Note: the PDK is modified. The flow below ran on ASAP7 with modified .lib files, in which the cells' delays, pin capacitances and power were randomly rescaled. The results are therefore not those of the original ASAP7. The other PDK files (.lef, .gds, wire RC) are unchanged.

[config.mk]
export PLATFORM = asap7
export DESIGN_NAME = risc16_core
export DESIGN_NICKNAME = d
export VERILOG_FILES = /design/src/rtl/risc16_pkg.sv /design/src/rtl/risc16_regfile.sv /design/src/rtl/risc16_core.sv
export SDC_FILE = /design/constraint.sdc
export NUM_CORES = 1
export LEC_CHECK = 0
export BUFFER_PORTS_ARGS = -buffer_cell BUFx3_ASAP7_75t_R
export CORE_MARGIN = 1.2
export CORE_UTILIZATION = 54
export CORNER = TC
export DETAILED_ROUTE_END_ITERATION = 6
export PLACE_DENSITY = 0.86
export REMOVE_ABC_BUFFERS = 1
export SYNTH_ARGS = -nofsm -noshare
export SYNTH_HDL_FRONTEND = slang
export SYNTH_SLANG_ARGS = --single-unit
export TC_NLDM_LIB_FILES = /design/modified/asap7sc7p5t_AO_RVT_TT_nldm_211120.lib /design/modified/asap7sc7p5t_INVBUF_RVT_TT_nldm_220122.lib /design/modified/asap7sc7p5t_OA_RVT_TT_nldm_211120.lib /design/modified/asap7sc7p5t_SIMPLE_RVT_TT_nldm_211120.lib /design/modified/asap7sc7p5t_SEQ_RVT_TT_nldm_220123.lib
[constraint.sdc]
# times in ps, capacitances in fF
create_clock -name i_clk -period 710 [get_ports i_clk]
set_input_delay 71 -clock i_clk [delete_from_list [all_inputs] [get_ports i_clk]]
set_output_delay 71 -clock i_clk [all_outputs]
set_load 1 [all_outputs]
[src/rtl/risc16_pkg.sv]
// Shared RiSC-16 definitions: opcodes, instruction field positions and the
// immediate sign-extension helper.
package risc16_pkg;

  localparam int unsigned WORD_W   = 16;
  localparam int unsigned REG_AW   = 3;
  localparam int unsigned NUM_REGS = 8;

  localparam logic [2:0] OP_ADD  = 3'b000;
  localparam logic [2:0] OP_ADDI = 3'b001;
  localparam logic [2:0] OP_NAND = 3'b010;
  localparam logic [2:0] OP_LUI  = 3'b011;
  localparam logic [2:0] OP_SW   = 3'b100;
  localparam logic [2:0] OP_LW   = 3'b101;
  localparam logic [2:0] OP_BEQ  = 3'b110;
  localparam logic [2:0] OP_JALR = 3'b111;

  localparam int unsigned OP_MSB    = 15;
  localparam int unsigned OP_LSB    = 13;
  localparam int unsigned RA_MSB    = 12;
  localparam int unsigned RA_LSB    = 10;
  localparam int unsigned RB_MSB    = 9;
  localparam int unsigned RB_LSB    = 7;
  localparam int unsigned RC_MSB    = 2;
  localparam int unsigned RC_LSB    = 0;
  localparam int unsigned IMM7_MSB  = 6;
  localparam int unsigned IMM10_MSB = 9;

  function automatic logic [WORD_W-1:0] sext7(input logic [6:0] imm);
    return {{9{imm[6]}}, imm};
  endfunction

endpackage

[src/rtl/risc16_regfile.sv]
// 8x16 register file: two asynchronous read ports, one clocked write port,
// r0 reads as zero and ignores writes.
module risc16_regfile
  import risc16_pkg::*;
(
  input  logic              clk_i,
  input  logic              rst_i,
  input  logic [REG_AW-1:0] rd1_addr_i,
  output logic [WORD_W-1:0] rd1_data_o,
  input  logic [REG_AW-1:0] rd2_addr_i,
  output logic [WORD_W-1:0] rd2_data_o,
  input  logic              wr_en_i,
  input  logic [REG_AW-1:0] wr_addr_i,
  input  logic [WORD_W-1:0] wr_data_i
);

  logic [WORD_W-1:0] reg_file [0:NUM_REGS-1];

  always_ff @(posedge clk_i or posedge rst_i) begin
    if (rst_i) begin
      for (int i = 0; i < NUM_REGS; i++) begin
        reg_file[i] <= '0;
      end
    end else if (wr_en_i && (wr_addr_i != '0)) begin
      reg_file[wr_addr_i] <= wr_data_i;
    end
  end

  assign rd1_data_o = (rd1_addr_i == '0) ? '0 : reg_file[rd1_addr_i];
  assign rd2_data_o = (rd2_addr_i == '0) ? '0 : reg_file[rd2_addr_i];

endmodule

[src/rtl/risc16_core.sv]
// Single-cycle RiSC-16 datapath: decodes and executes i_inst each clock,
// updating the PC and register file on the rising edge.
module risc16_core
  import risc16_pkg::*;
(
  input  logic              i_clk,
  input  logic              i_rst,
  input  logic [WORD_W-1:0] i_inst,
  output logic [WORD_W-1:0] o_pc,
  input  logic [WORD_W-1:0] i_mem_rd_data,
  output logic [WORD_W-1:0] o_mem_wr_data,
  output logic [WORD_W-1:0] o_mem_addr,
  output logic              o_mem_wr_en
);

  logic [WORD_W-1:0] pc_q, pc_d, pc_plus1;
  logic [2:0]        op;
  logic [REG_AW-1:0] ra_idx, rb_idx, rc_idx, rd2_addr;
  logic [WORD_W-1:0] simm, rb_val, rd2_val;
  logic [9:0]        imm10;
  logic              rf_we, mem_we;
  logic [WORD_W-1:0] rf_wd;

  assign op       = i_inst[OP_MSB:OP_LSB];
  assign ra_idx   = i_inst[RA_MSB:RA_LSB];
  assign rb_idx   = i_inst[RB_MSB:RB_LSB];
  assign rc_idx   = i_inst[RC_MSB:RC_LSB];
  assign imm10    = i_inst[IMM10_MSB:0];
  assign simm     = sext7(i_inst[IMM7_MSB:0]);
  assign pc_plus1 = pc_q + 16'd1;

  // Second read port serves rC for RRR ops and rA (store data / compare) otherwise.
  assign rd2_addr = ((op == OP_ADD) || (op == OP_NAND)) ? rc_idx : ra_idx;

  risc16_regfile regfile (
    .clk_i      (i_clk),
    .rst_i      (i_rst),
    .rd1_addr_i (rb_idx),
    .rd1_data_o (rb_val),
    .rd2_addr_i (rd2_addr),
    .rd2_data_o (rd2_val),
    .wr_en_i    (rf_we),
    .wr_addr_i  (ra_idx),
    .wr_data_i  (rf_wd)
  );

  always_comb begin
    pc_d   = pc_plus1;
    rf_we  = 1'b0;
    rf_wd  = '0;
    mem_we = 1'b0;
    unique case (op)
      OP_ADD:  begin rf_we = 1'b1; rf_wd = rb_val + rd2_val;    end
      OP_ADDI: begin rf_we = 1'b1; rf_wd = rb_val + simm;       end
      OP_NAND: begin rf_we = 1'b1; rf_wd = ~(rb_val & rd2_val); end
      OP_LUI:  begin rf_we = 1'b1; rf_wd = {imm10, 6'b0};       end
      OP_SW:   mem_we = 1'b1;
      OP_LW:   begin rf_we = 1'b1; rf_wd = i_mem_rd_data;       end
      OP_BEQ:  if (rd2_val == rb_val) pc_d = pc_plus1 + simm;
      OP_JALR: begin rf_we = 1'b1; rf_wd = pc_plus1; pc_d = rb_val; end
      default: ;
    endcase
  end

  always_ff @(posedge i_clk or posedge i_rst) begin
    if (i_rst) pc_q <= '0;
    else       pc_q <= pc_d;
  end

  assign o_pc          = pc_q;
  assign o_mem_addr    = rb_val + simm;
  assign o_mem_wr_data = rd2_val;
  assign o_mem_wr_en   = mem_we & ~i_rst;

endmodule

[asap7_excerpts/config.mk]
# Excerpt of asap7/config.mk
# The design's config.mk overrides what is set with ?=.
export DONT_USE_CELLS          = *x1p*_ASAP7* *xp*_ASAP7*
export DONT_USE_CELLS          += SDF* ICG*
export PLACE_DENSITY ?= 0.60
export MIN_ROUTING_LAYER       ?= M2
export MIN_CLK_ROUTING_LAYER   ?= M4
export MAX_ROUTING_LAYER       ?= M7
[asap7_excerpts/tech.lef]
# Excerpt of asap7/lef/asap7_tech_1x_201209.lef
LAYER M2
  TYPE ROUTING ;
  DIRECTION HORIZONTAL ;
  WIDTH 0.018 ;
  PITCH 0.045 0.036 ;
END M2
LAYER M3
  TYPE ROUTING ;
  DIRECTION VERTICAL ;
  PITCH 0.036 ;
  WIDTH 0.018 ;
END M3
LAYER M4
  TYPE ROUTING ;
  DIRECTION HORIZONTAL ;
  PITCH 0.048 ;
  WIDTH 0.024 ;
END M4
LAYER M5
  TYPE ROUTING ;
  DIRECTION VERTICAL ;
  PITCH 0.048 ;
  WIDTH 0.024 ;
END M5
LAYER M6
  TYPE ROUTING ;
  DIRECTION HORIZONTAL ;
  PITCH 0.064 ;
  WIDTH 0.032 ;
END M6
LAYER M7
  TYPE ROUTING ;
  DIRECTION VERTICAL ;
  PITCH 0.064 ;
  WIDTH 0.032 ;
  TYPE ROUTING ;
  DIRECTION VERTICAL ;
END M7
# Excerpt of asap7/lef/asap7sc7p5t_28_R_1x_220121a.lef
SITE asap7sc7p5t
  CLASS CORE ;
  SIZE 0.054 BY 0.270 ;
END asap7sc7p5t
[asap7_excerpts/setRC.tcl]
# Excerpt of asap7/setRC.tcl
# Resistance in kohm and capacitance in fF, per um of wire. Final timing uses extracted values instead.
set_layer_rc -layer M2 -resistance 4.62311E-02 -capacitance 1.84542E-01
set_layer_rc -layer M3 -resistance 3.63251E-02 -capacitance 1.53955E-01
set_layer_rc -layer M4 -resistance 2.03083E-02 -capacitance 1.89434E-01
set_layer_rc -layer M5 -resistance 1.93005E-02 -capacitance 1.71593E-01
set_layer_rc -layer M6 -resistance 1.18619E-02 -capacitance 1.76146E-01
set_layer_rc -layer M7 -resistance 1.25311E-02 -capacitance 1.47030E-01
set_wire_rc -signal -resistance 3.23151E-02 -capacitance 1.73323E-01
set_wire_rc -clock -resistance 5.13971E-02 -capacitance 1.44549E-01
[asap7_excerpts/modified/cells.lib]
/* Modified .lib (not the original ASAP7 values) */
/* An excerpt, not the whole library; the values are the modified ones that the flow read. It holds,
   for a selection of cell families, the type with the most total area after synthesis of the first
   run. It also covers part of the worst setup path after layout of the first run. Some of that
   path's arcs have their delay table, with only the index points near the path's slews and loads.
   Where several tables fit an arc's edges, the slowest sets its delay; tables that set no delay on
   this path are left out. Further tables are examples, with their first few index points only.
   Units and nominal conditions, the same in each file, are given once. Everything else is left out.
   */
/* /design/modified/asap7sc7p5t_AO_RVT_TT_nldm_211120.lib (modified) */
library (asap7sc7p5t_AO_RVT_TT_nldm_211120) {
  delay_model : table_lookup;
  capacitive_load_unit (1,ff);
  leakage_power_unit : "1pW";
  time_unit : "1ps";
  voltage_unit : "1V";
  nom_voltage : 0.7;
  lu_table_template (delay_template_7x7_x1) {
    variable_1 : input_net_transition;
    variable_2 : total_output_net_capacitance;
  }
  cell (AO211x2_ASAP7_75t_R) {
    area : 0.23328;
    leakage_power () {
      value : 161.478;
    }
    pin (Y) {
      direction : output;
      function : "(A1 * A2) + (B) + (C)";
    }
    pin (A1) {
      direction : input;
      capacitance : 0.768954;
      rise_capacitance : 0.756266;
      fall_capacitance : 0.768954;
    }
    pin (A2) {
      direction : input;
      capacitance : 0.724531;
      rise_capacitance : 0.718074;
      fall_capacitance : 0.724531;
    }
    pin (B) {
      direction : input;
      capacitance : 0.697114;
      rise_capacitance : 0.685471;
      fall_capacitance : 0.697114;
    }
    pin (C) {
      direction : input;
      capacitance : 0.730889;
      rise_capacitance : 0.730889;
      fall_capacitance : 0.729339;
    }
  }
  cell (AO22x1_ASAP7_75t_R) {
    area : 0.13122;
    pin (Y) {
      direction : output;
      function : "(A1 * A2) + (B1 * B2)";
      timing () {
        related_pin : "B2";
        timing_sense : positive_unate;
        timing_type : combinational;
        when : "(!A1 * A2 * B1)";
        cell_rise (delay_template_7x7_x1) {
          index_1 ("10, 20, 40");
          index_2 ("0.72, 1.44, 2.88");
          values ( \
            "23.3154, 27.2193, 33.7732", \
            "26.6189, 30.4215, 37.1106", \
            "32.052, 35.9548, 42.7278" \
          );
        }
      }
    }
    pin (A1) {
      direction : input;
      capacitance : 0.317293;
      rise_capacitance : 0.317293;
      fall_capacitance : 0.316826;
    }
    pin (A2) {
      direction : input;
      capacitance : 0.34729;
      rise_capacitance : 0.34362;
      fall_capacitance : 0.34729;
    }
    pin (B1) {
      direction : input;
      capacitance : 0.337392;
      rise_capacitance : 0.337392;
      fall_capacitance : 0.332851;
    }
    pin (B2) {
      direction : input;
      capacitance : 0.359926;
      rise_capacitance : 0.359926;
      fall_capacitance : 0.359753;
    }
  }
}
/* /design/modified/asap7sc7p5t_INVBUF_RVT_TT_nldm_220122.lib (modified) */
library (asap7sc7p5t_INVBUF_RVT_TT_nldm_211120) {
  lu_table_template (delay_template_7x7_x1) {
    variable_1 : input_net_transition;
    variable_2 : total_output_net_capacitance;
  }
  cell (BUFx2_ASAP7_75t_R) {
    area : 0.0729;
    leakage_power () {
      value : 143.247;
    }
    pin (Y) {
      direction : output;
      function : "A";
    }
    pin (A) {
      direction : input;
      capacitance : 0.470166;
      rise_capacitance : 0.470166;
      fall_capacitance : 0.470122;
    }
  }
  cell (BUFx3_ASAP7_75t_R) {
    area : 0.08748;
    pin (Y) {
      direction : output;
      function : "A";
      timing () {
        related_pin : "A";
        timing_sense : positive_unate;
        timing_type : combinational;
        cell_fall (delay_template_7x7_x1) {
          index_1 ("40, 80");
          index_2 ("1.44, 2.88");
          values ( \
            "36.1326, 39.1137", \
            "47.1066, 50.3137" \
          );
        }
      }
    }
    pin (A) {
      direction : input;
      capacitance : 0.554039;
      rise_capacitance : 0.554039;
      fall_capacitance : 0.554018;
    }
  }
  cell (INVx1_ASAP7_75t_R) {
    area : 0.04374;
    leakage_power () {
      value : 62.9253;
    }
    pin (Y) {
      direction : output;
      function : "!A";
      timing () {
        related_pin : "A";
        timing_sense : negative_unate;
        timing_type : combinational;
        cell_rise (delay_template_7x7_x1) {
          index_1 ("5, 10, 20");
          index_2 ("0.72, 1.44, 2.88");
          values ( \
            "7.59787, 10.8254, 17.1331", \
            "9.5693, 12.7775, 19.0442", \
            "12.7525, 16.7955, 23.2811" \
          );
        }
      }
    }
    pin (A) {
      direction : input;
      capacitance : 0.526939;
      rise_capacitance : 0.526939;
      fall_capacitance : 0.5267;
    }
  }
}
/* /design/modified/asap7sc7p5t_OA_RVT_TT_nldm_211120.lib (modified) */
library (asap7sc7p5t_OA_RVT_TT_nldm_211120) {
  lu_table_template (delay_template_7x7_x1) {
    variable_1 : input_net_transition;
    variable_2 : total_output_net_capacitance;
  }
  power_lut_template (power_template_7x7_x1) {
    variable_1 : input_transition_time;
    variable_2 : total_output_net_capacitance;
  }
  cell (OA21x2_ASAP7_75t_R) {
    area : 0.10206;
    leakage_power () {
      value : 106.693;
    }
    pin (Y) {
      direction : output;
      function : "(A1 * B) + (A2 * B)";
      timing () {
        related_pin : "A1";
        timing_sense : positive_unate;
        timing_type : combinational;
        cell_rise (delay_template_7x7_x1) {
          index_1 ("20, 40");
          index_2 ("1.44, 2.88");
          values ( \
            "25.8528, 29.4723", \
            "31.4207, 35.1185" \
          );
        }
      }
      internal_power () {
        related_pin : "B";
        when : "(!A1 * A2)";
        rise_power (power_template_7x7_x1) {
          index_1 ("5, 10");
          index_2 ("1.44, 2.88, 5.76");
          values ( \
            "0.180214, 0.188922, 0.197758", \
            "0.176372, 0.184818, 0.193879" \
          );
        }
      }
    }
    pin (A1) {
      direction : input;
      capacitance : 0.538043;
      rise_capacitance : 0.530731;
      fall_capacitance : 0.538043;
    }
    pin (A2) {
      direction : input;
      capacitance : 0.567344;
      rise_capacitance : 0.566406;
      fall_capacitance : 0.567344;
    }
    pin (B) {
      direction : input;
      capacitance : 0.555474;
      rise_capacitance : 0.555474;
      fall_capacitance : 0.548158;
    }
  }
}
/* /design/modified/asap7sc7p5t_SIMPLE_RVT_TT_nldm_211120.lib (modified) */
library (asap7sc7p5t_SIMPLE_RVT_TT_nldm_211120) {
  lu_table_template (delay_template_7x7_x1) {
    variable_1 : input_net_transition;
    variable_2 : total_output_net_capacitance;
  }
  power_lut_template (power_template_7x7_x1) {
    variable_1 : input_transition_time;
    variable_2 : total_output_net_capacitance;
  }
  cell (AND2x2_ASAP7_75t_R) {
    area : 0.08748;
    leakage_power () {
      value : 88.3737;
    }
    pin (Y) {
      direction : output;
      function : "(A * B)";
      timing () {
        related_pin : "A";
        timing_sense : positive_unate;
        timing_type : combinational;
        cell_fall (delay_template_7x7_x1) {
          index_1 ("40, 80");
          index_2 ("1.44, 2.88");
          values ( \
            "45.5255, 50.0716", \
            "59.6536, 64.5352" \
          );
        }
      }
    }
    pin (A) {
      direction : input;
      capacitance : 0.478493;
      rise_capacitance : 0.478493;
      fall_capacitance : 0.465402;
    }
    pin (B) {
      direction : input;
      capacitance : 0.521059;
      rise_capacitance : 0.520765;
      fall_capacitance : 0.521059;
    }
  }
  cell (MAJx2_ASAP7_75t_R) {
    area : 0.13122;
    leakage_power () {
      value : 139.615;
    }
    pin (Y) {
      direction : output;
      function : "(A * B) + (A * C) + (B * C)";
      timing () {
        related_pin : "A";
        timing_sense : positive_unate;
        timing_type : combinational;
        cell_rise (delay_template_7x7_x1) {
          index_1 ("5, 10");
          index_2 ("1.44, 2.88");
          values ( \
            "23.1149, 27.2166", \
            "24.6884, 28.7819" \
          );
        }
      }
    }
    pin (A) {
      direction : input;
      capacitance : 0.442237;
      rise_capacitance : 0.441968;
      fall_capacitance : 0.442237;
    }
    pin (B) {
      direction : input;
      capacitance : 0.834505;
      rise_capacitance : 0.82789;
      fall_capacitance : 0.834505;
    }
    pin (C) {
      direction : input;
      capacitance : 0.709667;
      rise_capacitance : 0.709667;
      fall_capacitance : 0.709052;
    }
  }
  cell (NAND2x1_ASAP7_75t_R) {
    area : 0.08748;
    leakage_power () {
      value : 103.096;
    }
    pin (Y) {
      direction : output;
      function : "(!A) + (!B)";
      timing () {
        related_pin : "A";
        timing_sense : negative_unate;
        timing_type : combinational;
        cell_rise (delay_template_7x7_x1) {
          index_1 ("5, 10, 20");
          index_2 ("0.72, 1.44");
          values ( \
            "16.8109, 21.6129", \
            "19.5899, 24.5495", \
            "25.5161, 30.3823" \
          );
        }
      }
      internal_power () {
        related_pin : "B";
        rise_power (power_template_7x7_x1) {
          index_1 ("5, 10");
          index_2 ("0.72, 1.44");
          values ( \
            "0.255941, 0.266123", \
            "0.245872, 0.253849" \
          );
        }
      }
    }
    pin (A) {
      direction : input;
      capacitance : 0.940674;
      rise_capacitance : 0.940674;
      fall_capacitance : 0.906272;
    }
    pin (B) {
      direction : input;
      capacitance : 0.940814;
      rise_capacitance : 0.939401;
      fall_capacitance : 0.940814;
    }
  }
  cell (NOR2x1_ASAP7_75t_R) {
    area : 0.08748;
    leakage_power () {
      value : 100.937;
    }
    pin (Y) {
      direction : output;
      function : "(!A * !B)";
      timing () {
        related_pin : "A";
        timing_sense : negative_unate;
        timing_type : combinational;
        cell_rise (delay_template_7x7_x1) {
          index_1 ("5, 10, 20");
          index_2 ("0.72, 1.44");
          values ( \
            "10.0658, 13.1087", \
            "11.6966, 14.7635", \
            "14.2857, 17.6984" \
          );
        }
      }
    }
    pin (A) {
      direction : input;
      capacitance : 0.811102;
      rise_capacitance : 0.780632;
      fall_capacitance : 0.811102;
    }
    pin (B) {
      direction : input;
      capacitance : 0.823916;
      rise_capacitance : 0.823916;
      fall_capacitance : 0.821915;
    }
  }
  cell (OR3x1_ASAP7_75t_R) {
    area : 0.08748;
    leakage_power () {
      value : 115.58;
    }
    pin (Y) {
      direction : output;
      function : "(A) + (B) + (C)";
      timing () {
        related_pin : "A";
        timing_sense : positive_unate;
        timing_type : combinational;
        cell_rise (delay_template_7x7_x1) {
          index_1 ("5, 10, 20");
          index_2 ("0.72, 1.44");
          values ( \
            "17.9613, 22.0927", \
            "20.2235, 24.3471", \
            "24.1048, 28.2384" \
          );
        }
      }
    }
    pin (A) {
      direction : input;
      capacitance : 0.443632;
      rise_capacitance : 0.443632;
      fall_capacitance : 0.442059;
    }
    pin (B) {
      direction : input;
      capacitance : 0.414797;
      rise_capacitance : 0.406307;
      fall_capacitance : 0.414797;
    }
    pin (C) {
      direction : input;
      capacitance : 0.415011;
      rise_capacitance : 0.40573;
      fall_capacitance : 0.415011;
    }
  }
  cell (TIEHIx1_ASAP7_75t_R) {
    area : 0.04374;
    leakage_power () {
      value : 0.727771;
    }
    pin (H) {
      direction : output;
      function : "1";
    }
  }
  cell (XNOR2x2_ASAP7_75t_R) {
    area : 0.16038;
    leakage_power () {
      value : 144.288;
    }
    pin (Y) {
      direction : output;
      function : "(A * B) + (!A * !B)";
      timing () {
        related_pin : "B";
        timing_sense : negative_unate;
        timing_type : combinational;
        when : "!A";
        cell_fall (delay_template_7x7_x1) {
          index_1 ("10, 20");
          index_2 ("2.88, 5.76");
          values ( \
            "62.3814, 71.8365", \
            "66.594, 76.0365" \
          );
        }
      }
    }
    pin (A) {
      direction : input;
      capacitance : 0.962928;
      rise_capacitance : 0.958709;
      fall_capacitance : 0.962928;
    }
    pin (B) {
      direction : input;
      capacitance : 0.930945;
      rise_capacitance : 0.930945;
      fall_capacitance : 0.827412;
    }
  }
}
/* /design/modified/asap7sc7p5t_SEQ_RVT_TT_nldm_220123.lib (modified) */
library (asap7sc7p5t_SEQ_RVT_TT_nldm_220123) {
  lu_table_template (delay_template_7x7) {
    variable_1 : input_net_transition;
    variable_2 : total_output_net_capacitance;
  }
  power_lut_template (passive_power_template_7x1) {
    variable_1 : input_transition_time;
  }
  cell (DFFASRHQNx1_ASAP7_75t_R) {
    area : 0.37908;
    leakage_power () {
      value : 297.212;
    }
    pin (QN) {
      direction : output;
      function : "IQN";
      timing () {
        related_pin : "CLK";
        timing_sense : non_unate;
        timing_type : rising_edge;
        cell_fall (delay_template_7x7) {
          index_1 ("10, 20");
          index_2 ("1.44, 2.88");
          values ( \
            "67.0408, 77.2188", \
            "70.8029, 80.9829" \
          );
        }
      }
    }
    pin (CLK) {
      direction : input;
      capacitance : 0.481415;
      rise_capacitance : 0.481415;
      fall_capacitance : 0.47954;
      internal_power () {
        when : "(!D * !RESETN * !SETN * !QN)";
        rise_power (passive_power_template_7x1) {
          index_1 ("5, 10");
          values ( \
            "0.355129, 0.351264" \
          );
        }
      }
    }
    pin (D) {
      direction : input;
      capacitance : 0.584146;
      rise_capacitance : 0.584146;
      fall_capacitance : 0.581105;
    }
    pin (RESETN) {
      direction : input;
      capacitance : 0.769382;
      rise_capacitance : 0.769382;
      fall_capacitance : 0.766817;
    }
    pin (SETN) {
      direction : input;
      capacitance : 1.12263;
      rise_capacitance : 1.12033;
      fall_capacitance : 1.12263;
    }
    ff (IQN,IQNN) {
      clear : "!SETN";
      clocked_on : "CLK";
      next_state : "!D";
      preset : "!RESETN";
    }
  }
}
(results with the modified .lib)
## Word-level counts from Yosys, hierarchy flattened

Index checks and enable logic that the tools add are counted.

| storage, ports and cells | value |
|---|---|
| output and inout port bits | 49 |
| register bits | 144 |
| input port bits | 34 |

| cells by class | value |
|---|---|
| bitwise logic cells | 7 |
| reduce and logical (&&, ||, !) cells | 8 |
| eq/ne operators | 8 |
| magnitude comparators | 4 |
| muxes and demuxes | 17 |
| add/subtract/negate cells | 4 |

Operators by type and width:

| operator | number |
|---|---|
| $bwmux W128 | 1 |
| $mux W16 | 8 |
| $bmux W16 S3 | 2 |
| $pmux W16 S6 | 1 |
| $add A16 B16 Y16 | 3 |
| $demux W16 S3 | 1 |
| $pmux W16 S2 | 1 |
| $add A16 B1 Y16 const B | 1 |
| $and A16 B16 Y16 | 1 |
| $eq A16 B16 Y1 | 1 |
| $not A16 Y16 | 1 |
| $eq A3 B3 Y1 const B | 4 |
| $ge A4 B4 Y1 const B | 3 |
| $not A3 Y4 | 3 |
| $logic_not A3 Y1 | 3 |
| $eq A3 B2 Y1 const B | 2 |
| $reduce_or A6 Y1 | 1 |
| $lt A4 B1 Y1 const B | 1 |
| $eq A3 B1 Y1 const B | 1 |
| $mux W3 | 1 |
| $reduce_bool A3 Y1 | 1 |
| $logic_and A1 B1 Y1 | 2 |
| $mux W1 | 2 |
| $and A1 B1 Y1 | 1 |
| 2 further kinds | 2 |

## Logic depth before layout (Yosys ltp)

Gate-level depths: netlist of the first run.

| depth | value |
|---|---|
| depth after elaboration | 12 |
| mapped depth | 19 |
| gate-level depth less buffers | 14 |

## Cells and area by module

Synthesis of the first run repeated with hierarchy kept, for this count alone.

| unflattened totals | value |
|---|---|
| cells, all modules | 1323 |
| area, all modules | 171.009 um^2 |

By module, submodules not included:

| module | cells each | area each (um^2) | times used |
|---|---|---|---|
| risc16_regfile | 743 | 103.780 | 1 |
| risc16_core | 580 | 67.228 | 1 |

## Least setup slack after synthesis of the first run

OpenSTA, ideal clock, no wires.

| timing path | value |
|---|---|
| path type | input to register |
| start point | input port i_inst[13] |
| end point | register regfile.reg_file[24] (netlist name) |
| buffers on the path | 4 |
| stages | 18 |
| setup time | 9.6 ps |
| data arrival time | 657.9 ps |
| setup slack | 42.5 ps |
| cells stage by stage | BUFx6f > OR2x2 > BUFx6f > AND3x1 > NOR2x2 > OA221x2 > OR3x1 > BUFx2 > FAx1 > INVx1 > OA31x2 > OAI21x1 > AND5x1 > NOR3x1 > XNOR2x1 > AO221x1 > BUFx2 > OA21x2 |

| on the way | value |
|---|---|
| word-level cells in the longest chain between the ends | 12 |
| elaborated cells on any way between the ends | 22 |
| classes of those cells | add/sub: 1; eq/ne: 5; mux: 8; bitwise: 3; reduce/logical: 5 |

Ends and longest elaborated chain:

| what | line | RTL |
|---|---|---|
| start, declared | risc16_core.sv:8 | `input logic [WORD_W-1:0] i_inst,` |
| branches (longest 12 deep; another with $add A16 B16 Y16) | n/a |  |
| end signal, assigned by index | risc16_regfile.sv:25 | `reg_file[wr_addr_i] <= wr_data_i;` |
| end, declared | risc16_regfile.sv:17 | `logic [WORD_W-1:0] reg_file [0:NUM_REGS-1];` |

Several ways; the timed one is not identified. The select of a mux whose other input is x is not followed.
A chain may end at the register's enable or synchronous reset.

## Final worst setup path of the first run

| timing path | value |
|---|---|
| start point | register regfile.reg_file[65] (netlist name) |
| end point | output port o_mem_addr[15] |

| on the way | value |
|---|---|
| word-level cells in the longest chain between the ends | 5 |

Ends and longest elaborated chain:

| what | line | RTL |
|---|---|---|
| $bmux W16 S3 | risc16_regfile.sv:29 | `assign rd1_data_o = (rd1_addr_i == '0) ? '0 : reg_file[rd1_addr_i];` |
| $mux W16 (not written as such) (2 in series) | risc16_regfile.sv:29 |  |
| $mux W16 | risc16_regfile.sv:29 |  |
| $add A16 B16 Y16 | risc16_core.sv:71 | `assign o_mem_addr = rb_val + simm;` |
| end, declared | risc16_core.sv:12 | `output logic [WORD_W-1:0] o_mem_addr,` |

No other way between the ends. The select of a mux whose other input is x is not followed.

## Cells and area after synthesis of the first run, for the excerpt's cell types

Instances and area:

| library cell | number | total area (um^2) |
|---|---|---|
| DFFASRHQNx1 | 128 | 48.522 |
| OA21x2 | 139 | 14.186 |
| NAND2x1 | 154 | 13.472 |
| AO211x2 | 41 | 9.564 |
| XNOR2x2 | 54 | 8.661 |
| BUFx2 | 106 | 7.727 |
| AND2x2 | 86 | 7.523 |
| OR3x1 | 66 | 5.774 |
| INVx1 | 72 | 3.149 |
| AO22x1 | 22 | 2.887 |
| NOR2x1 | 31 | 2.712 |
| MAJx2 | 14 | 1.837 |
| BUFx3 | 5 | 0.437 |
| TIEHIx1 | 1 | 0.044 |
| types not in the excerpt (38) | 484 | 60.405 |
| total | 1403 | 186.901 |

## Slew, load and delay along the final worst setup path of the first run

Loads are pin plus wire capacitance. Wire resistance can move a delay away from a plain table lookup.

| start of the path | value |
|---|---|
| path type | register to output |
| clock arrival at the launching flip-flop | 113.0 ps |

Arc by arc:

| library cell | arc | edge in and out | wire delay to the input (ps) | input transition (ps) | fanout | output load (fF) | cell delay (ps) | arrival at the output (ps) |
|---|---|---|---|---|---|---|---|---|
| DFFASRHQNx1 | CLK to QN | rise to fall | 0.0 | 20.0 | 3 | 2.76 | 80.0 | 193.0 |
| AND2x2 | A to Y | fall to fall | 0.2 | 42.1 | 1 | 0.96 | 44.7 | 237.9 |
| AO211x2 | C to Y | fall to fall | 0.1 | 13.2 | 1 | 0.94 | 25.0 | 263.1 |
| AO32x1 | B1 to Y | fall to fall | 0.1 | 10.1 | 9 | 10.64 | 67.5 | 330.7 |
| OAI22x1 | A2 to Y | fall to rise | 2.6 | 87.9 | 3 | 2.46 | 38.1 | 371.4 |
| OA31x2 | A2 to Y | rise to rise | 0.4 | 48.3 | 3 | 2.37 | 41.1 | 412.9 |
| AND3x1 | B to Y | rise to rise | 0.1 | 18.0 | 2 | 1.72 | 43.7 | 456.7 |
| OA21x2 | A1 to Y | rise to rise | 0.2 | 30.5 | 3 | 2.66 | 31.6 | 488.6 |
| AO22x1 | B2 to Y | rise to rise | 0.4 | 18.0 | 1 | 1.05 | 27.7 | 516.7 |
| XNOR2x2 | B to Y | rise to fall | 0.1 | 17.3 | 7 | 5.12 | 72.3 | 589.1 |
| BUFx3 | A to Y | fall to fall | 0.8 | 40.5 | 1 | 1.18 | 35.7 | 625.7 |

| at the end point | value |
|---|---|
| data arrival time | 625.8 ps |
| required time | 639.0 ps |
| setup slack | 13.2 ps |

(results with the modified .lib)
==> results of run 1 <==
-- cell families (layout without fill, tap and decap cells) --
group           after synthesis  after routing  synth area share [%]
compound gates              543            543                  37.6
fa+ha+maj                    17             17                  1.31
buf+inv                     191            255                  6.80
xor+xnor                     69             69                  5.97
flops                       128            128                  26.0
simple gates                454            454                  22.3
other cells                   1            128                0.0234
-- stage by stage --
stage | setup TNS, ps | worst slack, ps | power [mW] | area, sq um | hold slack, ps
6_report | 0 | 13.2 | 1.38 | 206 | -2.84
5_1_grt | 0 | 2.92 | 1.41 | 206 | 0.544
4_1_cts | 0 | 6.11 | 1.36 | 205 | 4.70
3_5_place_dp | 0 | 8.89 | 1.13 | 200 | 81.5
3_3_place_gp | 0 | 18.4 | 1.12 | 200 | 81.2
2_1_floorplan | -760 | -46.5 | 0.981 | 183 | 78.0
-- layer usage --
layer  vias to the layer above  part of all wire [%]
M1                        5334                     -
M2                        8505                    31
M3                        1552                    49
M4                         158                    17
M5                           6                   3.2
M6                           0                 0.099
M7                           -                     0
-- synthesized netlist by cell type, drive strengths merged (4+ instances only) --
| library cell | instances | area, sq um |
|---|---|---|
| OR2 | 25 | 2.19 |
| AO222 | 16 | 2.80 |
| AO21 | 89 | 7.79 |
| AND2 | 87 | 7.67 |
| AO221 | 19 | 2.77 |
| AO32 | 14 | 1.63 |
| AO211 | 41 | 9.56 |
| MAJ | 14 | 1.84 |
| AOI22 | 10 | 1.46 |
| OR3 | 68 | 5.98 |
| AO22 | 24 | 3.18 |
| OA22 | 16 | 2.33 |
| XNOR2 | 60 | 9.71 |
| AND3 | 34 | 3.09 |
| NOR3 | 10 | 1.60 |
| OA221 | 10 | 2.33 |
| AOI211 | 5 | 0.875 |
| OAI22 | 4 | 0.583 |
| OA211 | 60 | 7.00 |
| OA31 | 18 | 3.94 |
| OR4 | 17 | 1.75 |
| NOR2 | 33 | 3.00 |
| DFFASRHQN | 128 | 48.5 |
| AOI221 | 7 | 1.43 |
| INV | 73 | 3.21 |
| AOI21 | 27 | 3.15 |
| AND5 | 6 | 0.700 |
| BUF | 118 | 9.51 |
| OAI21 | 41 | 4.78 |
| NAND2 | 155 | 13.6 |
| AND4 | 14 | 1.43 |
| OA21 | 139 | 14.2 |
| XOR2 | 9 | 1.44 |
-- power groups by stage --
stage / registers [mW] / clock network (mW) / logic [mW]
2_1_floorplan: 0.428 / 0 / 0.553
6_report: 0.431 / 0.238 / 0.708
5_1_grt: 0.434 / 0.246 / 0.729
3_3_place_gp: 0.436 / 0 / 0.682
4_1_cts: 0.430 / 0.237 / 0.692
3_5_place_dp: 0.436 / 0 / 0.689
-- sequential cells by signal (all words and copies together), names as in the netlist --
register / flops
regfile.reg_file: 112
o_pc: 16
-- layout make-up --
cell class,instances,share of cell area (%)
timing repair buffer,150,6.76
tap,136,1.92
sequential,128,23.5
clock buffer,18,1.68
tie,128,2.72
clock inverter,14,0.828
multi-input combinational,1083,61.0
inverter,73,1.58
-- critical path, cell delays in order (launching register included) --
cell	delay (ps)
DFFASRHQNx1	80
AND2x2	45
AO211x2	25
AO32x1	68
OAI22x1	38
OA31x2	41
AND3x1	44
OA21x2	32
AO22x1	28
XNOR2x2	72
BUFx3	36
-- worst paths after layout --
check                           slack, ps                  from                   end  depth (start not counted)
max in group asynchronous             527                 i_rst  regfile.reg_file[90]                          4
worst min-delay path                   -3                 i_rst               o_pc[8]                          3
worst max-delay path                   13  regfile.reg_file[65]        o_mem_addr[15]                         10
worst min register to register         83  regfile.reg_file[77]  regfile.reg_file[77]                          2
worst max register to register         50               o_pc[2]  regfile.reg_file[31]                         11
min in group i_clk                     20            i_inst[13]               o_pc[8]                          3
-- what timing repair did --
action                                  4_1_cts  5_1_grt
setup buffers                                 0        8
hold buffers                                  1        0
gates resized for setup                       0        2
hold endpoints to repair                     55        0
endpoints found under the setup margin        0        1
==> PnR_summary.wiki, run 1 <==
{| class="wikitable"
! Metric !! Value
|-
| Total congestion overflow after global routing || 0
|-
| M2 Routed Length || 1580 microns
|-
| Cells after DPL || approximately 1700
|-
| Yosys warning count || 1
|-
| Diodes inserted || 0
|-
| Post-route core utilization || 60.6%
|-
| Synthesized instance count || 1403
|-
| M3 Routed Length || 2440 microns
|-
| Core Rows || 68
|-
| Clock sinks || 128
|-
| Clock Tree Buf Depth || 2
|-
| Total global-route track usage || 13.5%
|-
| Via count of the first global-routing pass || roughly 13000
|-
| Static Leakage || 128 nW
|-
| First DRT Iteration DRCs || ~470
|-
| Post-detail-place hpwl || 3800 microns
|-
| Worst hold slack across all endpoints || -2.84 ps
|-
| Fraction of final layout cells with drive strength greater than 1 || between 40 and 50%
|-
| Final weighted congestion of routability-driven global placement || roughly 0.68
|-
| Largest voltage drop on the vdd net || about 2300 uV
|-
| M4 Usage GRT || 4.07%
|-
| IO Pins || 83
|-
| Required time at the endpoint of the critical path || 639 ps
|-
| M4 layer wire length in the routed design || 842 microns
|-
| Minimum period implied by the final worst setup slack || approximately 700 ps
|-
| Final hold viol count || 2
|-
| Power density relative to cell area || about 6700 nW/um^2
|-
| Gate power share || 51.4%
|-
| Overall routed net length || 5030 microns
|-
| Worst-Skew Late Latency || about 120 ps
|-
| Horiz. Die Dim || 21.0 microns
|-
| Unrepaired setup endpoints after global routing || false
|-
| First-pass GRT wire length || 7450 microns
|-
| Effective utilization at floorplan || 55.0%
|-
| Sequential group share of total power || 31.3%
|-
| Antenna Violating Nets Remaining || 0
|-
| Buffers added on ports || 82
|-
| Share of flip-flops with an asynchronous set or reset after synthesis || 100%
|-
| Internal cell power || roughly 900 uW
|-
| Maxcap violations || 0
|-
| Library cell used as clock root buffer || BUFx4
|-
| Primary FF master, synth || DFFASRHQNx1
|-
| DR vias || between 15000 and 20000
|-
| Class of the most critical setup path || reg2out
|-
| H-Tree Level Count || 4
|-
| Final clock skew || between 10 and 15 ps
|-
| Post-synthesis sequential area ratio || roughly 26%
|-
| Area taken by flip-flops and latches || ~49 sq um
|-
| Violations in the final reports || hold timing
|-
| Maximum achievable frequency || approximately 1.4 GHz
|-
| Drt first pass iters || 4
|-
| Commonest non-fill, non-tap cells in the layout || 154 x NAND2x1, 139 x OA21x2, 135 x BUFx3
|-
| Leading cell type in the layout, fill and taps excluded || NAND2x1
|-
| Count of placed standard cells in the final layout, fillers left out || 1730
|-
| Via/cell ratio || 8.99
|-
| Crit path DAT || 626 ps
|-
| Clock tree from TritonCTS || built
|-
| Mean Syn Cell Area || approximately 0.13 sq um
|-
| Mapped Area || 187 sq um
|-
| CP max FO || 9
|-
| Area growth from synthesis to final layout || 10.3%
|-
| Count of different cell masters after synthesis || 52
|-
| Pin count of the biggest net entering global routing || 74
|-
| Routed wire length per instance || 2.91 microns
|-
| CTS Buf Count || 17
|-
| Startpoint type of the worst setup path || flip-flop
|-
| Gr busiest metal || M2
|-
| # nets final || 1618
|-
| Final Setup Violations || 0
|-
| Part of the cycle the worst path needs || 98.1%
|-
| Die footprint || 441 sq um
|-
| Status || finished, violations left
|-
| Multi-input logic area || 126 sq um
|-
| Portion of total power attributed to the clock network || 17.3%
|-
| Number of flip-flops and latches in the synthesized netlist || 128
|-
| Slew Viols, Final || 0
|-
| Actual slew at the worst max-slew pin || 275 ps
|-
| Normalized max-slew margin || 14.0%
|-
| Layout fillers || between 1500 and 2000
|-
| Global-route track usage on M2 || 31.2%
|-
| Die Y || 21.0 microns
|-
| Clk slew on worst S/H paths || about 21 ps
|-
| Switching power total || between 400 and 500 uW
|-
| Drt drc || 0
|-
| Hold Path Class || in2async
|-
| Crit path capture type || output pin
|-
| Area of the placeable core || 340 sq um
|-
| Net switching share of the total power || 34.6%
|-
| Global-route M3 utilization || between 20% and 30%
|}
(Power assumes the default switching activity.)
==> inputs of run 2 (changes only) <==
--- a/config.mk
+++ b/config.mk
@@ -5,6 +5,7 @@
 export SDC_FILE = /design/constraint.sdc
 export NUM_CORES = 1
 export LEC_CHECK = 0
+export ABC_AREA = 1
 export BUFFER_PORTS_ARGS = -buffer_cell BUFx3_ASAP7_75t_R
 export CORE_MARGIN = 1.2
 export CORE_UTILIZATION = 54
(results with the modified .lib)
==> PnR_summary.wiki, run 2 <==
{| class="wikitable"
! Metric !! Value
|-
| Status || finished clean
|-
| Actual slew at the worst max-slew pin || 252 ps (-23.5 ps)
|-
| Horiz. Die Dim || 23.0 microns (+9.6%)
|-
| CTS Hold Buffers Added || 2 (+1)
|-
| Post-detail-place hpwl || 4730 microns (+25%)
|-
| Worst-Skew Late Latency || 116 ps (about the same)
|-
| Share of flip-flops with an asynchronous set or reset after synthesis || 100% (unchanged)
|-
| Routed wire length per instance || 2.56 microns (-12%)
|-
| Fraction of final layout cells with drive strength greater than 1 || 10.8% (-32 points)
|-
| Post-CTS Setup Repair Bufs || 0 (unchanged)
|-
| Number of flip-flops in the largest register || 112 (unchanged)
|-
| Final weighted congestion of routability-driven global placement || 0.658 (-2.8%)
|-
| Area of the placeable core || 416 sq um (+22%)
|-
| Area growth from synthesis to final layout || 8.38%
|-
| First-pass GRT wire length || 9260 microns (+24%)
|-
| Die footprint || 530 sq um (+20%)
|-
| Required time at the endpoint of the critical path || 639 ps (about the same)
|-
| Count of different cell masters after synthesis || 36 (-31%)
|-
| Placement Setup Slack || 10.9 ps (+2.06 ps)
|-
| Via count of the first global-routing pass || 16800 (+27%)
|-
| Clock tree from TritonCTS || built
|-
| Largest Register || regfile.reg_file
|-
| Instance area at placement || 243 sq um (+21%)
|-
| Design Area, Final || 249 sq um (+21%)
|-
| Cells after DPL || 2339 (+38%)
|-
| Drt drc || 0 (unchanged)
|-
| Largest voltage drop on the vdd net || 2320 uV (+2.8%)
|-
| Maximum achievable frequency || 1.51 GHz (+5.4%)
|-
| Synthesized instance count || 2036 (+45%)
|-
| Worst Setup Slack, final || 48.8 ps (+35.6 ps)
|-
| H-Tree Level Count || 4 (unchanged)
|-
| Die Y || 23.0 microns (+9.6%)
|-
| Total chip power || 1.47 mW (+7.0%)
|-
| Hold Path Class || in2async
|-
| Pin count of the biggest net entering global routing || 71 (-4.1%)
|-
| # nets final || 2247 (+39%)
|-
| Startpoint type of the worst setup path || input pin
|-
| M3 Routed Length || 2920 microns (+20%)
|-
| Layout fillers || 2028 (+26%)
|-
| Antenna Violating Nets Remaining || 0 (unchanged)
|-
| Power density relative to cell area || 5920 nW/um^2 (-11%)
|-
| Post-synthesis sequential area ratio || 21.1% (-4.8 points)
|-
| Diodes inserted || 0 (unchanged)
|-
| Drt first pass iters || 4 (unchanged)
|-
| Post-synth top cells || 550 x NOR2x1, 353 x INVx1, 294 x AOI21x1, 284 x OAI21x1, 128 x DFFASRHQNx1
|-
| M4 layer wire length in the routed design || 1050 microns (+25%)
|-
| Clock sinks || 128 (unchanged)
|-
| Library cell used as clock root buffer || BUFx4
|-
| Largest area contributor in the synthesized netlist || DFFASRHQNx1
|-
| Total congestion overflow after global routing || 0 (unchanged)
|-
| IO Pins || 83 (unchanged)
|-
| Overall routed net length || 6080 microns (+21%)
|-
| Clock Tree Buf Depth || 2 (unchanged)
|-
| Core Rows || 75 (+10%)
|-
| Leading cell type in the layout, fill and taps excluded || NOR2x1
|-
| Clk slew on worst S/H paths || 21 ps (about the same)
|-
| Final hold viol count || 0 (-2)
|-
| Commonest non-fill, non-tap cells in the layout || 550 x NOR2x1, 352 x INVx1, 294 x AOI21x1
|-
| Total global-route track usage || 13.8% (+0.35 points)
|-
| Area taken by flip-flops and latches || 48.5 sq um (unchanged)
|-
| Count of placed standard cells in the final layout, fillers left out || 2373 (+37%)
|-
| Static Leakage || 153 nW (+20%)
|-
| Class of the most critical setup path || in2out
|-
| Mapped Area || 230 sq um (+23%)
|-
| Fraction of post-synthesis cell area in the top cell type by area || 21.1% (-4.8 points)
|-
| Library cell with the highest instance count after synthesis || NOR2x1
|-
| First DRT Iteration DRCs || 378 (-20%)
|-
| DR vias || 18600 (+20%)
|-
| Slew Viols, Final || 0 (unchanged)
|-
| Maxcap violations || 0 (unchanged)
|-
| Crit path DAT || 590 ps (-36 ps)
|-
| Primary FF master, synth || DFFASRHQNx1
|-
| Final Setup Violations || 0 (unchanged)
|-
| Mean Syn Cell Area || 0.113 sq um (-15%)
|-
| M2 Routed Length || 1850 microns (+18%)
|-
| CTS Buf Count || 17 (unchanged)
|-
| Top cells by area in the synthesized netlist || DFFASRHQNx1 21%, NOR2x1 21%, AOI21x1 15%
|-
| Effective utilization at floorplan || 55.2% (+0.27 points)
|-
| Number of flip-flops and latches in the synthesized netlist || 128 (unchanged)
|-
| Normalized max-slew margin || 21.3% (+7.3 points)
|-
| CP max FO || 17 (+8)
|-
| Multi-input logic area || 156 sq um (+24%)
|-
| Yosys warning count || 1 (unchanged)
|-
| Unrepaired setup endpoints after global routing || false
|-
| Final clock skew || 10.4 ps (-2.91 ps)
|-
| Crit path capture type || output pin
|-
| Buffers added on ports || 82 (unchanged)
|-
| Minimum period implied by the final worst setup slack || 661 ps (-35.6 ps)
|-
| Resized cells post-CTS || 0 (unchanged)
|-
| Via/cell ratio || 7.84 (-13%)
|-
| Part of the cycle the worst path needs || 93.1% (-5.0 points)
|}
## run 2: cell count changes in the layout (fill, tap and decap cells not counted), sizes merged, moves of 79 or more
cell / previous run / this run
NOR2: 33 / 557
INV: 85 / 372
AOI21: 27 / 294
OAI21: 41 / 284
OA21: 139 / 19
NAND2: 155 / 61
AND2: 87 / 8
## run 2: final cells by class
cell class	instances	area share (%)
sequential	128	19.5
tap	150	1.76
clock inverter	14	1.03
tie	128	2.25
inverter	363	6.48
multi-input combinational	1445	62.8
timing repair buffer	127	4.76
clock buffer	18	1.40
## run 2: through the flow
| stage | hold WS (ps) | utilization [%] | TNS [ps] |
|---|---|---|---|
| floorplan | 79.7 | - | -7640 |
| global placement | 83.1 | 58.4 | 0 |
| detailed placement | 83.7 | 58.4 | 0 |
| CTS | 12.3 | 59.9 | 0 |
| global route | 12.4 | 59.9 | 0 |
| finish | 14.9 | 59.9 | 0 |
## run 2: cell families (layout without fill, tap and decap cells)
| kind of cell | after synthesis | after routing | share of synthesized area [%] |
|---|---|---|---|
| AOI/OAI and AO/OA | 710 | 710 | 36.8 |
| xor gates and xnor gates | 26 | 26 | 1.82 |
| adders and majority gates | 4 | 4 | 0.324 |
| buffers and inverters | 462 | 522 | 10.8 |
| DFF | 128 | 128 | 21.1 |
| other | 1 | 128 | 0.0191 |
| and+or+nand+nor | 705 | 705 | 29.2 |
## run 2: worst paths after layout
check                                     start              endpoint  slack (ps)  cells past startpoint
setup reg to reg                        o_pc[0]              o_pc[15]          83                     20
setup / recovery                      i_inst[7]         o_mem_addr[6]          49                     15
max in group asynchronous                 i_rst  regfile.reg_file[51]         547                      5
hold reg to reg            regfile.reg_file[85]  regfile.reg_file[85]          85                      3
min in group i_clk                   i_inst[11]  regfile.reg_file[67]          22                      4
hold / removal                            i_rst  regfile.reg_file[91]          15                      4
## run 2: worst max-delay path, cell delays in order
cell and delay, ps:
BUFx3 34, INVx3 45, NOR2x1 33, INVx3 36
NOR2x1 20, AOI211x1 31, NOR2x1 49, NOR2x1 39
NOR2x1 30, NAND2x1 42, NOR2x1 21, OAI21x1 28
XOR2x2 59, INVx1 14, BUFx3 24
## run 2: where the power goes
group	leakage, nW	switching, mW	total (mW)	internal (mW)
Clock	7.70	0.105	0.248	0.143
Sequential	24.0	0.0485	0.410	0.362
Combinational	122	0.493	0.815	0.322
Total	153	0.646	1.47	0.827
## run 2: layer usage
| metal | vias up | track usage, % | part of all wire, % |
|---|---|---|---|
| M5 | 6 | 3.76 | 4.0 |
| M2 | 9903 | 31.7 | 30 |
| M3 | 1743 | 27.8 | 48 |
| M6 | 0 | 0 | 0.13 |
| M4 | 198 | 4.24 | 17 |
| M7 | - | 0 | 0 |
| M1 | 6747 | - | - |
==> inputs of run 3 (changes only) <==
--- a/config.mk
+++ b/config.mk
@@ -8,10 +8,10 @@
 export ABC_AREA = 1
 export BUFFER_PORTS_ARGS = -buffer_cell BUFx3_ASAP7_75t_R
 export CORE_MARGIN = 1.2
-export CORE_UTILIZATION = 54
+export CORE_UTILIZATION = 45
 export CORNER = TC
 export DETAILED_ROUTE_END_ITERATION = 6
-export PLACE_DENSITY = 0.86
+export PLACE_DENSITY = 0.76
 export REMOVE_ABC_BUFFERS = 1
 export SYNTH_ARGS = -nofsm -noshare
 export SYNTH_HDL_FRONTEND = slang
(results with the modified .lib)
==> PnR_summary.wiki, run 3 (synthesis results as in run 2) <==
{| class="wikitable"
! Metric !! Value
|-
| Status || finished clean
|-
| Crit path DAT || 607 ps (+17 ps)
|-
| Final hold viol count || 0 (unchanged)
|-
| Drt drc || 0 (unchanged)
|-
| Hold Path Class || in2async
|-
| Crit path capture type || output pin
|-
| Reg-to-reg slack, setup || 87 ps (+5 ps)
|-
| Count of placed standard cells in the final layout, fillers left out || 2389 (+0.67%)
|-
| Die footprint || 624 sq um (+18%)
|-
| Library cell used as clock root buffer || BUFx8
|-
| Antenna Violating Nets Remaining || 0 (unchanged)
|-
| Maxcap violations || 0 (unchanged)
|-
| # nets final || 2247 (unchanged)
|-
| First-pass GRT wire length || 9150 microns (-1.2%)
|-
| Commonest non-fill, non-tap cells in the layout || 550 x NOR2x1, 352 x INVx1, 294 x AOI21x1
|-
| First DRT Iteration DRCs || 273 (-28%)
|-
| Overall routed net length || 6150 microns (+1.1%)
|-
| Routed wire length per instance || 2.57 microns (+0.44%)
|-
| Via/cell ratio || 7.76 (-0.94%)
|-
| Core Rows || 83 (+11%)
|-
| Clock sinks || 128 (unchanged)
|-
| Clock Tree Buf Depth || 2 (unchanged)
|-
| End of the worst register-to-register path || o_pc[15]
|-
| Startpoint type of the worst setup path || input pin
|-
| H-Tree Level Count || 4 (unchanged)
|-
| Total global-route track usage || 11.9% (-2.0 points)
|-
| M4 layer wire length in the routed design || 931 microns (-11%)
|-
| Unrepaired setup endpoints after global routing || false
|-
| Largest Register || regfile.reg_file
|-
| Slowest cell on the critical path || XOR2x2
|-
| Final weighted congestion of routability-driven global placement || 0.644 (-2.1%)
|-
| Required time at the endpoint of the critical path || 639 ps (about the same)
|-
| Power density relative to cell area || 6240 nW/um^2 (+5.4%)
|-
| Largest voltage drop on the vdd net || 2560 uV (+10%)
|-
| Worst-Skew Late Latency || 110 ps (-6 ps)
|-
| Total congestion overflow after global routing || 0 (unchanged)
|-
| Pin count of the biggest net entering global routing || 72 (+1.4%)
|-
| CTS Buf Count || 17 (unchanged)
|-
| Reg2Reg Depth || 20 (unchanged)
|-
| Clk slew on worst S/H paths || 19 ps (-2 ps)
|-
| Cells along the critical path || BUFx3 -> INVx3 -> NOR2x1 -> INVx3 -> NOR2x1 -> AOI211x1 -> NOR2x1 -> NOR2x1 -> NOR2x1 -> NAND2x1 -> NOR2x1 -> OAI21x1 -> XOR2x2 -> INVx1 -> BUFx3
|-
| Final clock skew || 17.4 ps (+7.05 ps)
|-
| Top Family by Delay on Critical Path || simple AND/OR/NAND/NOR gates
|-
| Via count of the first global-routing pass || 16400 (-2.5%)
|-
| Slowest Stage Delay on Critical Path || 61 ps (+2 ps)
|-
| M2 Routed Length || 2070 microns (+12%)
|-
| Total negative slack || 0 ps (unchanged)
|-
| Maximum achievable frequency || 1.47 GHz (-2.5%)
|-
| Worst hold slack across all endpoints || 18.1 ps (+3.19 ps)
|-
| Leading cell type in the layout, fill and taps excluded || NOR2x1
|-
| Buffers and inverters on the worst path || 5 (unchanged)
|-
| Clock tree from TritonCTS || built
|-
| Horiz. Die Dim || 25.0 microns (+8.6%)
|-
| Normalized max-slew margin || 32.2% (+11 points)
|-
| Cells after DPL || 2355 (+0.68%)
|-
| DR vias || 18500 (-0.27%)
|-
| Die Y || 25.0 microns (+8.6%)
|-
| Post-detail-place hpwl || 4850 microns (+2.5%)
|-
| M3 Routed Length || 2990 microns (+2.3%)
|-
| CP max FO || 18 (+1)
|-
| IO Pins || 83 (unchanged)
|-
| Area growth from synthesis to final layout || 10.4%
|-
| Drt first pass iters || 4 (unchanged)
|-
| Actual slew at the worst max-slew pin || 217 ps (-34.6 ps)
|-
| Worst r2r src || o_pc[0]
|-
| Static Leakage || 158 nW (+3.1%)
|-
| Most repeated library cell on the critical path || NOR2x1
|-
| Final Setup Violations || 0 (unchanged)
|-
| Area of the placeable core || 505 sq um (+21%)
|-
| Class of the most critical setup path || in2out
|-
| Minimum period implied by the final worst setup slack || 678 ps (+17.2 ps)
|-
| Post-route core utilization || 50.2% (-9.6 points)
|-
| Diodes inserted || 0 (unchanged)
|-
| Number of flip-flops in the largest register || 112 (unchanged)
|-
| Part of the cycle the worst path needs || 95.6% (+2.4 points)
|-
| Slew Viols, Final || 0 (unchanged)
|-
| Buffers added on ports || 82 (unchanged)
|-
| Effective utilization at floorplan || 45.5% (-9.8 points)
|-
| Fraction of final layout cells with drive strength greater than 1 || 10.8% (unchanged)
|}
-- run 3: how the worst max path moves through the flow --
stage,start,to,slack [ps],cells past startpoint
after detailed placement,i_inst[13],o_pc[10],7,20
after floorplan,i_inst[1],o_pc[7],-108,16
after global routing,i_inst[7],o_mem_addr[6],13,15
final,i_inst[7],o_mem_addr[6],32,15
after global placement,i_inst[13],o_pc[10],15,20
after CTS,i_inst[7],o_mem_addr[6],41,15
-- run 3: timing repair --
| action | 4_1_cts | 5_1_grt |
|---|---|---|
| setup buffers | 0 | 0 |
| endpoints found under the hold margin | 18 | 6 |
| gates resized for setup | 0 | 0 |
| hold buffers | 1 | 1 |
-- run 3: final cells by class --
type | instances | area (sq um)
clock buffer | 17 | 5.31
tie | 128 | 5.60
timing repair buffer | 127 | 11.8
clock inverter | 15 | 4.99
sequential | 128 | 48.5
tap | 166 | 4.84
inverter | 363 | 16.1
fill | 2431 | 251
multi-input combinational | 1445 | 156
-- run 3: metrics by stage --
step                area, sq um  setup slack [ps]  power [mW]
floorplan                   226              -108        1.07
finish                      253              31.6        1.58
detailed placement          243              6.78        1.22
CTS                         253              40.8        1.58
global placement            243              14.6        1.21
global route                253              13.4        1.63
-- run 3: worst register-to-register path: cells and delay by family, from the launching register on --
| family | cells | stage delay, ps |
|---|---|---|
| buffers and inverters | 4 | 109 |
| AO/OA/AOI/OAI | 3 | 43 |
| AND/OR/NAND/NOR | 13 | 352 |
| flip-flops | 1 | 93 |
-- run 3: layer usage --
metal | vias to the layer above | global-route usage, % | share of wire, %
M4 | 131 | 3.70 | 15
M6 | 0 | 0.120 | 0.15
M7 | - | 0 | 0
M5 | 8 | 2.26 | 2.3
M1 | 6748 | - | -
M2 | 10200 | 27.5 | 34
M3 | 1499 | 24.1 | 49
-- run 3: power breakdown --
group	switching [mW]	internal, mW
Sequential	0.0489	0.363
Clock	0.131	0.226
Combinational	0.493	0.321
